<file path="src/rtl/inst_fetch_unit.sv">
// Instruction fetch front end: sequential PC fetch with one outstanding read,
// a small PC/instruction FIFO toward decode, and redirect flush handling.
module inst_fetch_unit #(
  parameter logic [31:0] RESET_PC = 32'h0000_0000,
  parameter int          DEPTH    = 4,
  parameter logic [31:0] NOP      = 32'h1300_0000
) (
  input  logic        clk,
  input  logic        reset,
  output logic        mem_req,
  output logic [31:0] mem_addr,
  input  logic        mem_busy,
  input  logic [31:0] mem_rdata,
  input  logic        mem_rvalid,
  input  logic        redirect_valid,
  input  logic [31:0] redirect_pc,
  output logic        inst_valid,
  output logic [31:0] inst_data,
  output logic [31:0] inst_pc,
  input  logic        inst_ready
);
  localparam int AW = $clog2(DEPTH);
  localparam int CW = AW + 1;

  typedef struct packed {
    logic [31:0] pc;
    logic [31:0] data;
  } entry_t;

  entry_t        fifo_q [DEPTH];
  logic [AW-1:0] rd_ptr_q, rd_ptr_d, wr_ptr_q, wr_ptr_d;
  logic [CW-1:0] count_q, count_d;
  logic [31:0]   pc_q, pc_d, opc_q, opc_d;
  logic          pending_q, pending_d, drop_q, drop_d;
  logic          has_space, accept, rsp, push, pop;
  logic          unused_bits;

  assign unused_bits = ^redirect_pc[1:0];

  // Outstanding read is counted against FIFO space; pops this cycle are not credited.
  assign has_space = ({1'b0, count_q} + {{CW{1'b0}}, pending_q}) < (CW+1)'(DEPTH);
  assign mem_req   = !reset && !redirect_valid && !drop_q && has_space &&
                     (!pending_q || mem_rvalid);
  assign mem_addr  = {pc_q[31:2], 2'b00};
  assign accept    = mem_req && !mem_busy;
  assign rsp       = pending_q && mem_rvalid;
  assign push      = rsp && !drop_q && !redirect_valid;
  assign inst_valid = (count_q != '0);
  assign pop       = inst_valid && inst_ready && !redirect_valid;
  assign inst_data = inst_valid ? fifo_q[rd_ptr_q].data : NOP;
  assign inst_pc   = inst_valid ? fifo_q[rd_ptr_q].pc   : 32'h0;

  always_comb begin
    pc_d      = pc_q;
    opc_d     = opc_q;
    pending_d = pending_q;
    drop_d    = drop_q;
    count_d   = count_q;
    rd_ptr_d  = rd_ptr_q;
    wr_ptr_d  = wr_ptr_q;
    if (redirect_valid) begin
      pc_d      = {redirect_pc[31:2], 2'b00};
      count_d   = '0;
      rd_ptr_d  = '0;
      wr_ptr_d  = '0;
      // A read still in flight now belongs to the old path; mark it for discard.
      pending_d = pending_q && !mem_rvalid;
      drop_d    = pending_q && !mem_rvalid;
    end else begin
      if (accept) begin
        pc_d  = pc_q + 32'd4;
        opc_d = mem_addr;
      end
      pending_d = accept || (pending_q && !mem_rvalid);
      if (rsp) drop_d = 1'b0;
      if (push) wr_ptr_d = wr_ptr_q + AW'(1);
      if (pop)  rd_ptr_d = rd_ptr_q + AW'(1);
      case ({push, pop})
        2'b10:   count_d = count_q + CW'(1);
        2'b01:   count_d = count_q - CW'(1);
        default: count_d = count_q;
      endcase
    end
  end

  always_ff @(posedge clk) begin
    if (reset) begin
      pc_q      <= RESET_PC;
      opc_q     <= '0;
      pending_q <= 1'b0;
      drop_q    <= 1'b0;
      count_q   <= '0;
      rd_ptr_q  <= '0;
      wr_ptr_q  <= '0;
    end else begin
      pc_q      <= pc_d;
      opc_q     <= opc_d;
      pending_q <= pending_d;
      drop_q    <= drop_d;
      count_q   <= count_d;
      rd_ptr_q  <= rd_ptr_d;
      wr_ptr_q  <= wr_ptr_d;
    end
  end

  always_ff @(posedge clk) begin
    if (!reset && push) fifo_q[wr_ptr_q] <= '{pc: opc_q, data: mem_rdata};
  end

endmodule

</file>
<file path="config.mk">
export PLATFORM = asap7
export DESIGN_NAME = inst_fetch_unit
export DESIGN_NICKNAME = d
export VERILOG_FILES = /design/src/rtl/inst_fetch_unit.sv
export SDC_FILE = /design/constraint.sdc
export NUM_CORES = 1
export LEC_CHECK = 0
export BUFFER_PORTS_ARGS = -buffer_cell BUFx2_ASAP7_75t_R
export CAP_MARGIN = 15
export CORE_UTILIZATION = 25
export CORNER = TC
export DETAILED_ROUTE_END_ITERATION = 8
export PLACE_DENSITY = 0.4
export SYNTH_ARGS = -nofsm -noshare
export SYNTH_HDL_FRONTEND = slang
export SYNTH_SLANG_ARGS = --single-unit
export TNS_END_PERCENT = 30
</file>
<file path="constraint.sdc">
# times in ps, capacitances in fF
create_clock -name clk -period 328 [get_ports clk]
set_clock_uncertainty 20 [all_clocks]
set_input_delay 32.8 -clock clk [delete_from_list [all_inputs] [get_ports clk]]
set_output_delay 32.8 -clock clk [all_outputs]
set_load 3 [all_outputs]
</file>
==> results of run 1 <==
[worst max-delay path by stage]
stage	from	to	slack [ps]	cells after the start
final	flip-flop	inst_data[28]	-51	5
after floorplan	pc_q[15]$_SDFFE_PP0P_	pc_q[28]$_SDFFE_PP0P_	27	5
after CTS	flip-flop	inst_data[0]	-53	6
after detailed placement	pending_q$_SDFF_PP0_	fifo_q[3][52]$_DFFE_PP_	-5	6
after global routing	flip-flop	inst_data[17]	-61	6
after global placement	pending_q$_SDFF_PP0_	fifo_q[3][52]$_DFFE_PP_	-0.4	6
[registers in the layout, summed over array words and instances (netlist names), named ones only]
name and cells:
pending_q 1, drop_q 1, fifo_q 248, opc_q 30
pc_q 30, rd_ptr_q 2, wr_ptr_q 2, count_q 3
[metrics by stage]
step	area, sq um	cells	power [mW]
6_report	270	2390	2.58
5_1_grt	270	2390	2.65
3_5_place_dp	238	2106	1.65
3_3_place_gp	238	2106	1.65
2_1_floorplan	219	1719	1.59
4_1_cts	268	2387	2.60
[cell usage in the layout (no fill, tap or decap), types with 13 or more instances in the layout]
cell type,count
OA211x2_ASAP7_75t_R,155
BUFx2_ASAP7_75t_R,354
BUFx12f_ASAP7_75t_R,13
AO32x1_ASAP7_75t_R,18
OR3x1_ASAP7_75t_R,27
DFFHQNx1_ASAP7_75t_R,316
BUFx6f_ASAP7_75t_R,58
OA21x2_ASAP7_75t_R,148
INVx1_ASAP7_75t_R,167
OR4x1_ASAP7_75t_R,19
BUFx3_ASAP7_75t_R,61
NOR2x1_ASAP7_75t_R,116
BUFx16f_ASAP7_75t_R,21
AND2x2_ASAP7_75t_R,107
AO21x1_ASAP7_75t_R,137
AOI21x1_ASAP7_75t_R,66
NAND2x1_ASAP7_75t_R,215
[cell families (layout without fill, tap and decap cells)]
group | count (synthesis) | count (layout) | share of synthesized area [%]
AOI/OAI and AO/OA | 538 | 538 | 26.1
xor gates and xnor gates | 9 | 9 | 0.674
buffers and inverters | 306 | 704 | 8.40
and+or+nand+nor | 543 | 543 | 22.3
other | 1 | 4 | 0.0200
DFF | 319 | 319 | 42.6
[power groups by stage]
stage / logic [mW] / registers (mW) / clock network, mW
global route: 0.355 / 1.33 / 0.963
CTS: 0.336 / 1.33 / 0.931
detailed placement: 0.285 / 1.37 / 0
global placement: 0.284 / 1.37 / 0
floorplan: 0.230 / 1.36 / 0
finish: 0.336 / 1.33 / 0.908
[cell type report]
cell class              instances  area [sq um]
fillers                      4082           599
multi-input cells            1090           108
flip-flops and latches        319          93.1
repair buffers                497          45.6
well taps                     273          7.96
inverters                     171          7.57
clock buffers                  29          7.36
clock inverters                 7         0.787
tie cells                       4         0.175
[repair_timing]
item                                    in CTS  in global routing
setup buffers                                8                  0
gates cloned                                 0                  3
pin swaps                                    1                 10
hold buffers                               237                  0
hold endpoints to repair                   171                  0
resized for setup                           70                 64
endpoints found under the setup margin      78                103
[layer usage]
metal	up-vias	track usage, %	routed length [um]
M1	6503	-	-
M2	8871	16.6	2590
M3	638	12.7	2560
M4	88	1.53	350
M5	0	0.784	80
M6	0	0	0
M7	-	0	0
[synth_stat cells (5+ instances only)]
cell type / instances / area share (%)
AND2x2_ASAP7_75t_R: 107 / 4.3
AND3x1_ASAP7_75t_R: 12 / 0.48
AND4x1_ASAP7_75t_R: 9 / 0.42
AND5x1_ASAP7_75t_R: 6 / 0.32
AO21x1_ASAP7_75t_R: 137 / 5.5
AO32x1_ASAP7_75t_R: 18 / 0.96
AOI21x1_ASAP7_75t_R: 66 / 3.5
BUFx2_ASAP7_75t_R: 101 / 3.4
BUFx3_ASAP7_75t_R: 24 / 0.96
BUFx6f_ASAP7_75t_R: 8 / 0.53
DFFHQNx1_ASAP7_75t_R: 319 / 43
INVx1_ASAP7_75t_R: 170 / 3.4
NAND2x1_ASAP7_75t_R: 223 / 8.9
NOR2x1_ASAP7_75t_R: 116 / 4.6
NOR3x1_ASAP7_75t_R: 5 / 0.37
OA211x2_ASAP7_75t_R: 155 / 8.3
OA21x2_ASAP7_75t_R: 148 / 6.9
OR2x2_ASAP7_75t_R: 11 / 0.44
OR3x1_ASAP7_75t_R: 27 / 1.1
OR4x1_ASAP7_75t_R: 19 / 0.89
OR5x1_ASAP7_75t_R: 8 / 0.43
XNOR2x2_ASAP7_75t_R: 6 / 0.44
[critical path: stages, from the launching register on]
cell	delay, ps
DFFHQNx3_ASAP7_75t_R	78
BUFx6f_ASAP7_75t_R	30
BUFx12f_ASAP7_75t_R	24
OA211x2_ASAP7_75t_R	39
OR3x1_ASAP7_75t_R	32
BUFx3_ASAP7_75t_R	23
==> results.rst, run 1 <==
.. list-table::
   :header-rows: 1

   * - Metric
     - Value
   * - Run status
     - finished, violations left
   * - Failing checks
     - setup timing
   * - Worst-case setup slack after placement
     - -4.77 ps
   * - Vias in the first global route
     - 14905
   * - Clock transition at the registers of the reported paths
     - ~18 ps
   * - Period Utilization, post-route
     - 116%
   * - Die boundary height
     - about 32 um
   * - Leak pwr
     - about 300 nW
   * - Beginning of the worst register-to-register path
     - count_q[1]$_SDFFE_PP0P_
   * - TritonCTS clock tree
     - built
   * - Overall overflow remaining after global route
     - 0
   * - Final setup violation count
     - 63
   * - PortBufs
     - 161
   * - 1st-pass router iterations
     - 6
   * - Overall routed net length
     - ~5600 um
   * - Average cell area after synthesis
     - between 0.1 and 0.15 sq um
   * - Chip Width
     - 31.6 um
   * - Global Route Usage Sum
     - between 6 and 7%
   * - Number of placement rows
     - around 110
   * - Die area
     - between 900 and 1000 sq um
   * - Cell count after synthesis
     - 1716
   * - Worst Tran Pin Value
     - 99.6 ps
   * - Power density normalized to cell area
     - roughly 9500 nW/um^2
   * - Flop and latch count out of synthesis
     - approximately 320
   * - Leading register cell type out of synthesis
     - DFFHQNx1_ASAP7_75t_R
   * - Area growth syn-to-layout
     - 23.7%
   * - Largest net degree at the start of global routing
     - 61
   * - Switching Share
     - ~24%
   * - Post-route setup TNS
     - -2551 ps
   * - Data required time at the worst endpoint
     - roughly 280 ps
   * - Worst Setup Slack, final
     - -51.3 ps
   * - Utilization after layout
     - 31.1%
   * - Min cycle time layout
     - approximately 380 ps
   * - Logic pwr share
     - between 10% and 20%
   * - Highest net fanout along the worst path
     - 26
   * - Kind of launch point of the worst setup path
     - flip-flop
   * - Category of the worst setup path capture point
     - output pin
   * - Internal power
     - 1.95 mW
   * - Max Transition Viols Final
     - 0
   * - Remaining antenna violation count after routing
     - 0
   * - Core Area
     - just under 900 sq um
   * - Sequential area share after synthesis
     - 42.6%
   * - Final number of hold-violating endpoints
     - 0
   * - Wire length of the first global-routing pass
     - 8340 um
   * - Clock sinks
     - approximately 320
   * - Initial Utilization
     - about a quarter
   * - Total number of vias
     - 16100
   * - Post-route DRC
     - 0
   * - Final RePlAce weighted congestion
     - around 0.52
   * - Flop2flop setup slack
     - 5 ps
   * - CTS root buf
     - BUFx8_ASAP7_75t_R
   * - Hold/Removal Path Class
     - in2reg
   * - Estimated wirelength of the detail-placed design
     - about 3700 um
   * - Crit Reg-Reg Endpoint
     - pc_q[27]$_SDFFE_PP0P_
   * - Antenna Cells
     - 0
   * - Hold depth
     - 6
   * - Net switching power
     - 627 uW
   * - Total number of nets in the final design
     - about 2200
   * - Max IR drop VDD
     - roughly 3.8 mV
   * - Minimum hold slack
     - about 7 ps
   * - Class of the most critical setup path
     - reg2out
   * - Total of warnings raised by yosys
     - 1
   * - Longest Clk Path Bufs
     - 3
   * - Hold Path Sink
     - opc_q[7]$_SDFFE_PP0P_
   * - Proportion of power drawn by the clock network
     - 35.2%
   * - Worst endpoint data arrival time
     - 326 ps
   * - Wirelength per Cell
     - roughly 2.3 um
   * - Headroom to the max-slew limit
     - between 60% and 70%
   * - Distinct cells, synth
     - 33
   * - Via-per-instance ratio
     - roughly 6.7
   * - Number of buffers created by CTS
     - 21
   * - Initial detailed-routing violation count
     - 309
   * - Maximum capacitance violations
     - 0
   * - F_max
     - between 2000 and 3000 MHz
   * - Fraction of registers with async set or reset after synthesis
     - 0%
   * - Share of cells above drive strength 1
     - a little under half
   * - Top Ports
     - between 150 and 200
   * - Worst-Skew Late Latency
     - about 92 ps
   * - Worst Min Path Start
     - reset
   * - Reg power frac
     - roughly half
   * - H-tree lvl count
     - 1
   * - RSZ-0062 raised after global routing
     - yes
   * - Reg2reg path depth
     - 8
   * - Total standard cell area after synthesis
     - between 200 and 250 sq um
Note: power is estimated with default switching activity, not from simulation.
==> run 2, diff against run 1 <==
- CELL_PAD_IN_SITES_DETAIL_PLACEMENT: default -> 1
- CELL_PAD_IN_SITES_GLOBAL_PLACEMENT: default -> 1
- PLACE_DENSITY: 0.4 -> 0.48
==> run 2 against run 1 <==
Cell count increased by 0.63%. Highest routed layer unchanged. Register-to-register slack improved by 4 ps. Global-route usage increased by 0.37 points. Critical endpoint is now inst_data[7]. The run still ends with setup timing unresolved. Non-clock buffer count increased by 14. Count of clock-buffer cells in the layout increased by 4.
==> results.rst, run 2 (synthesis gave the netlist of run 1 again) <==
.. list-table::
   :header-rows: 1

   * - Metric
     - Value
   * - Run status
     - finished, violations left
   * - Failing checks
     - setup timing
   * - Commonest cells after routing, fill and taps aside
     - 361 x BUFx2_ASAP7_75t_R, 317 x DFFHQNx1_ASAP7_75t_R, 219 x NAND2x1_ASAP7_75t_R, 167 x INVx1_ASAP7_75t_R, 155 x OA211x2_ASAP7_75t_R
   * - Wirelength per Cell
     - 2.41 um
   * - Data required time at the worst endpoint
     - around 280 ps
   * - Total number of vias
     - about 16000
   * - Initial Utilization
     - 25.1%
   * - Worst endpoint data arrival time
     - approximately 330 ps
   * - RSZ-0062 raised after global routing
     - yes
   * - Post-route DRC
     - 0
   * - Min cycle time layout
     - 381 ps
   * - Proportion of power drawn by the clock network
     - 36.4%
   * - Top Ports
     - ~170
   * - Core Area
     - 869 sq um
   * - Antenna Cells
     - 0
   * - Hold/Removal Path Class
     - in2reg
   * - PortBufs
     - between 150 and 200
   * - Longest Clk Path Bufs
     - 3
   * - Remaining antenna violation count after routing
     - 0
   * - Wire length of the first global-routing pass
     - slightly below 9000 um
   * - Worst-Skew Late Latency
     - 92 ps
   * - Power density normalized to cell area
     - 9680 nW/um^2
   * - Clock sinks
     - 319
   * - Max FFs per register
     - 248
   * - M4 routing resource usage after global routing
     - under 10%
   * - Switching Share
     - a little under a quarter
   * - Largest register by flop count
     - fifo_q
   * - Overall overflow remaining after global route
     - 0
   * - Most common cell after layout, fill and taps aside
     - BUFx2_ASAP7_75t_R
   * - F_max
     - about 2600 MHz
   * - Vias in the first global route
     - ~16000
   * - Estimated wirelength of the detail-placed design
     - approximately 3700 um
   * - Category of the worst setup path capture point
     - output pin
   * - Net switching power
     - around 630 uW
   * - Overall routed net length
     - about 5800 um
   * - Number of placement rows
     - between 100 and 150
   * - Worst Setup Slack, final
     - -52.6 ps
   * - Share of cells above drive strength 1
     - around 47%
   * - Leak pwr
     - 303 nW
   * - Final RePlAce weighted congestion
     - 0.519
   * - CTS root buf
     - BUFx8_ASAP7_75t_R
   * - Layer with the highest usage after global routing
     - M2
   * - Die area
     - roughly 1000 sq um
   * - Internal power
     - between 2 and 2.5 mW
   * - 1st-pass router iterations
     - 4
   * - Final setup violation count
     - 62
   * - Chip Width
     - about 32 um
   * - Via-per-instance ratio
     - about 6.7
   * - Initial detailed-routing violation count
     - a little over 300
   * - Period Utilization, post-route
     - 116%
   * - Routing usage on M2
     - approximately 17%
   * - Area growth syn-to-layout
     - 24.7%
   * - Reg power frac
     - 50.5%
   * - Registers with the most flip-flops
     - fifo_q (248), opc_q (30), pc_q (30)
   * - Largest net degree at the start of global routing
     - 63
   * - Clock transition at the registers of the reported paths
     - between 15 and 20 ps
   * - Highest net fanout along the worst path
     - 10
   * - TritonCTS clock tree
     - built
   * - Total number of nets in the final design
     - approximately 2200
   * - Number of buffers created by CTS
     - 21
   * - Max IR drop VDD
     - around 4.4 mV
   * - Kind of launch point of the worst setup path
     - flip-flop
   * - M3 GRT Util
     - 14.2%
   * - Worst Tran Pin Value
     - 99.9 ps
   * - Max Transition Viols Final
     - 0
   * - Class of the most critical setup path
     - reg2out
   * - Die boundary height
     - 31.6 um
   * - Maximum capacitance violations
     - 0
   * - H-tree lvl count
     - 1
   * - Global Route Usage Sum
     - a little under 7%
   * - Overall power after layout
     - 2.64 mW
   * - Headroom to the max-slew limit
     - between 60% and 70%
   * - Utilization after layout
     - 31.4%
   * - Final number of hold-violating endpoints
     - 0
   * - Logic pwr share
     - between 10% and 20%
==> run 2: cell count changes in the layout (fill, tap and decap cells not counted), sizes merged <==
| cell | before | now |
|---|---|---|
| BUF | 526 | 544 |
| INV | 177 | 175 |
| CKINVDC | 1 | 0 |
==> run 2: worst paths after layout <==
check,startpoint,end,slack [ps],cells after the start
worst max-delay path,flip-flop,inst_data[7],-53,6
worst min-delay path,reset,wr_ptr_q[0]$_SDFFE_PP0P_,5,5
worst max register to register,pending_q$_SDFF_PP0_,fifo_q[2][28]$_DFFE_PP_,9,8
worst min register to register,fifo_q[0][41]$_DFFE_PP_,fifo_q[0][41]$_DFFE_PP_,34,1
==> run 2: metal layers <==
| layer | up-vias | share of wire, % | wire length, um |
|---|---|---|---|
| M1 | 6534 | - | - |
| M4 | 95 | 5.0 | 291 |
| M7 | - | 0 | 0 |
| M2 | 9091 | 46 | 2640 |
| M6 | 0 | 0 | 0 |
| M3 | 488 | 47 | 2750 |
| M5 | 0 | 1.9 | 110 |
==> run 2: timing repair <==
item                                   CTS  global route
gates resized for setup                112            46
gates cloned                             4             0
pin swaps                                4             6
endpoints found under the hold margin  171             0
setup endpoints to repair               63            81
setup buffers                            5             1
hold buffers                           255             0
==> run 2: cell type report <==
class                      count  area (sq um)
multi-input combinational   1090           107
fill                        4820           597
tap                          273          7.96
tie                            4         0.175
inverter                     171          7.60
clock inverter                 4         0.394
clock buffer                  33          8.19
sequential                   319          93.1
timing repair buffer         511          47.7
==> run 2: worst max-delay path, stage by stage (launching register included) <==
cell and delay [ps]:
DFFHQNx3_ASAP7_75t_R 81, BUFx12f_ASAP7_75t_R 29, BUFx6f_ASAP7_75t_R 29, NAND2x1_ASAP7_75t_R 11
OA211x2_ASAP7_75t_R 28, OA21x2_ASAP7_75t_R 23, BUFx2_ASAP7_75t_R 24
==> run 2: power groups by stage <==
stage / clock [mW] / sequential, mW / combinational (mW)
floorplan: 0 / 1.36 / 0.230
CTS: 0.983 / 1.33 / 0.345
global route: 1.01 / 1.33 / 0.366
global placement: 0 / 1.37 / 0.284
detailed placement: 0 / 1.37 / 0.286
finish: 0.960 / 1.33 / 0.346
==> run 2: stage by stage <==
step / instances / cell area (sq um) / setup slack [ps] / hold WS [ps] / setup TNS [ps]
after floorplan: 1719 / 219 / 26.7 / 21.0 / 0
after global placement: 2103 / 238 / 15.4 / 34.4 / 0
after detailed placement: 2103 / 238 / 12.3 / 35.0 / 0
after CTS: 2404 / 271 / -60.8 / 0.734 / -3319
after global routing: 2405 / 273 / -66.4 / 3.38 / -3774
final: 2405 / 273 / -52.6 / 4.90 / -2940
==> run 3, diff against run 2 <==
==> constraint.sdc (replaced) <==
# times in ps, capacitances in fF
create_clock -name clk -period 328 [get_ports clk]
set_clock_uncertainty 20 [all_clocks]
set_input_delay 65.6 -clock clk [delete_from_list [all_inputs] [get_ports clk]]
set_output_delay 65.6 -clock clk [all_outputs]
set_load 3 [all_outputs]
==> run 3 against run 2 <==
The run still ends with setup timing unresolved. Setup slack worse by 30 ps. Combinational power down 11%. Largest power group unchanged. Cell count decreased by 5.6%. First-iteration DRC count is 15% lower. Sequential cell count stayed put. Design area down 3.4%. Non-clock buffer count fell by 134. Power up 1.3%. Die area unchanged. Register-to-register slack improved by 5 ps.
==> results.rst, run 3 (synthesis gave the netlist of run 1 again) <==
.. list-table::
   :header-rows: 1

   * - Metric
     - Value
   * - Run status
     - finished, violations left
   * - Failing checks
     - setup timing
   * - Crit Reg-Reg Endpoint
     - pc_q[19]$_SDFFE_PP0P_
   * - Beginning of the worst register-to-register path
     - pending_q$_SDFF_PP0_
   * - Final number of hold-violating endpoints
     - 0
   * - Number of buffers created by CTS
     - 21
   * - 1st-pass router iterations
     - 4
   * - Registers with the most flip-flops
     - fifo_q (248), opc_q (30), pc_q (30)
   * - Largest register by flop count
     - fifo_q
   * - Estimated wirelength of the detail-placed design
     - slightly below 4000 um
   * - Initial detailed-routing violation count
     - between 200 and 300
   * - Largest net degree at the start of global routing
     - 61
   * - Class of the most critical setup path
     - reg2out
   * - Chip Width
     - about 32 um
   * - H-tree lvl count
     - 1
   * - Remaining antenna violation count after routing
     - 0
   * - Hold/Removal Path Class
     - in2reg
   * - Internal power
     - roughly 2.0 mW
   * - Total number of nets in the final design
     - ~2100
   * - Switching Share
     - 23.6%
   * - Core Area
     - 869 sq um
   * - Net switching power
     - roughly 630 uW
   * - Max FFs per register
     - ~250
   * - Area growth syn-to-layout
     - 20.5%
   * - Vias in the first global route
     - about 15000
   * - Die area
     - ~1000 sq um
   * - CTS root buf
     - BUFx8_ASAP7_75t_R
   * - Highest net fanout along the worst path
     - 18
   * - Clock transition at the registers of the reported paths
     - between 15 and 20 ps
   * - Kind of launch point of the worst setup path
     - flip-flop
   * - Number of placement rows
     - between 100 and 150
   * - Post-route DRC
     - 0
   * - Period Utilization, post-route
     - 125%
   * - Power density normalized to cell area
     - between 10000 and 15000 nW/um^2
   * - Final RePlAce weighted congestion
     - 0.530
   * - Most common cell after layout, fill and taps aside
     - DFFHQNx1_ASAP7_75t_R
   * - Headroom to the max-slew limit
     - between 70% and 80%
   * - Worst Setup Slack, final
     - -83.0 ps
   * - Data required time at the worst endpoint
     - approximately 240 ps
   * - Cell area after placement
     - between 200 and 250 sq um
   * - Logic pwr share
     - a little under an eighth
   * - F_max
     - about 2400 MHz
   * - Die boundary height
     - 31.6 um
   * - Max IR drop VDD
     - ~5.4 mV
   * - Top Ports
     - around 170
   * - Worst Tran Pin Value
     - roughly 90 ps
   * - Initial Utilization
     - about a quarter
   * - Area of all placed cells without fillers
     - ~260 sq um
   * - Leak pwr
     - approximately 300 nW
   * - Overall overflow remaining after global route
     - 0
   * - TritonCTS clock tree
     - built
   * - Worst-Skew Late Latency
     - approximately 90 ps
   * - Worst endpoint data arrival time
     - approximately 330 ps
   * - Share of cells above drive strength 1
     - between 40% and 50%
   * - RSZ-0062 raised after global routing
     - yes
   * - Category of the worst setup path capture point
     - output pin
   * - Flop2flop setup slack
     - around 15 ps
   * - CP Capture Point
     - inst_data[24]
   * - Overall routed net length
     - ~5600 um
   * - Wirelength per Cell
     - about 2.5 um
   * - Via-per-instance ratio
     - just under 7
   * - Clock sinks
     - around 320
   * - Global Route Usage Sum
     - 6.69%
   * - PortBufs
     - around 160
   * - Proportion of power drawn by the clock network
     - just under 40%
   * - Wire length of the first global-routing pass
     - 8510 um
   * - Reg power frac
     - roughly half
   * - Antenna Cells
     - 0
   * - Post-route setup TNS
     - -4614 ps
   * - Total number of vias
     - ~16000
   * - Max Transition Viols Final
     - 0
   * - Final setup violation count
     - 64
   * - Min cycle time layout
     - about 410 ps
   * - Commonest cells after routing, fill and taps aside
     - 317 x DFFHQNx1_ASAP7_75t_R, 218 x NAND2x1_ASAP7_75t_R, 205 x BUFx2_ASAP7_75t_R, 165 x INVx1_ASAP7_75t_R, 155 x OA211x2_ASAP7_75t_R
   * - Maximum capacitance violations
     - 0
   * - Longest Clk Path Bufs
     - 3
   * - Hold depth
     - 3
   * - Reg2reg path depth
     - 8
-- run 3: what timing repair did --
item,in CTS,in global routing
pin swaps,5,5
resized for setup,121,21
hold buffers,98,0
setup endpoints to repair,64,66
hold endpoints to repair,159,0
setup buffers,1,0
cloned,0,1
-- run 3: how the worst min path moves through the flow --
stage,startpoint,end,slack [ps]
2_1_floorplan,fifo_q[0][32]$_DFFE_PP_,fifo_q[0][32]$_DFFE_PP_,33
3_3_place_gp,fifo_q[0][50]$_DFFE_PP_,fifo_q[0][50]$_DFFE_PP_,34
3_5_place_dp,fifo_q[1][60]$_DFFE_PP_,fifo_q[1][60]$_DFFE_PP_,35
4_1_cts,redirect_pc[24],pc_q[24]$_SDFFE_PP0P_,0.4
5_1_grt,mem_rvalid,drop_q$_SDFFE_PP0P_,2
6_report,redirect_pc[5],pc_q[5]$_SDFFE_PP0P_,7
-- run 3: power groups by stage --
stage,combinational (mW),clock [mW],sequential (mW)
2_1_floorplan,0.230,0,1.36
6_report,0.309,1.03,1.33
5_1_grt,0.326,1.08,1.33
4_1_cts,0.311,1.05,1.33
3_3_place_gp,0.285,0,1.37
3_5_place_dp,0.287,0,1.37
-- run 3: final cells by class --
class                   count  area, sq um
clock buffers              31         8.97
clock inverters             5        0.437
fillers                  4736          606
inverters                 171         7.58
multi-input cells        1090          107
flip-flops and latches    319         93.1
well taps                 273         7.96
tie cells                   4        0.175
repair buffers            377         37.7
-- run 3: worst max-delay path, stage by stage, from the launching register on --
cell and delay [ps]:
DFFHQNx3_ASAP7_75t_R 73, BUFx12f_ASAP7_75t_R 27, BUFx12f_ASAP7_75t_R 26, NAND2x1_ASAP7_75t_R 10
OA211x2_ASAP7_75t_R 35, OR3x1_ASAP7_75t_R 33, BUFx3_ASAP7_75t_R 23
-- run 3: layer usage --
layer / vias up / wire length, um / track usage, %
M1: 6263 / - / -
M2: 8706 / 2640 / 16.8
M3: 479 / 2620 / 13.3
M4: 83 / 286 / 1.46
M5: 0 / 108 / 0.860
M6: 0 / 0 / 0
M7: - / 0 / 0
-- run 3: metrics by stage --
step	worst slack [ps]	power, mW	cells	hold slack [ps]	utilization (%)
floorplan	11.1	1.59	1719	33.5	-
global placement	-5.37	1.65	2134	34.4	27.7
detailed placement	-6.69	1.66	2134	34.9	27.7
CTS	-85.5	2.70	2269	0.383	30.2
global route	-97.0	2.74	2270	1.98	30.3
finish	-83.0	2.67	2270	6.92	30.3
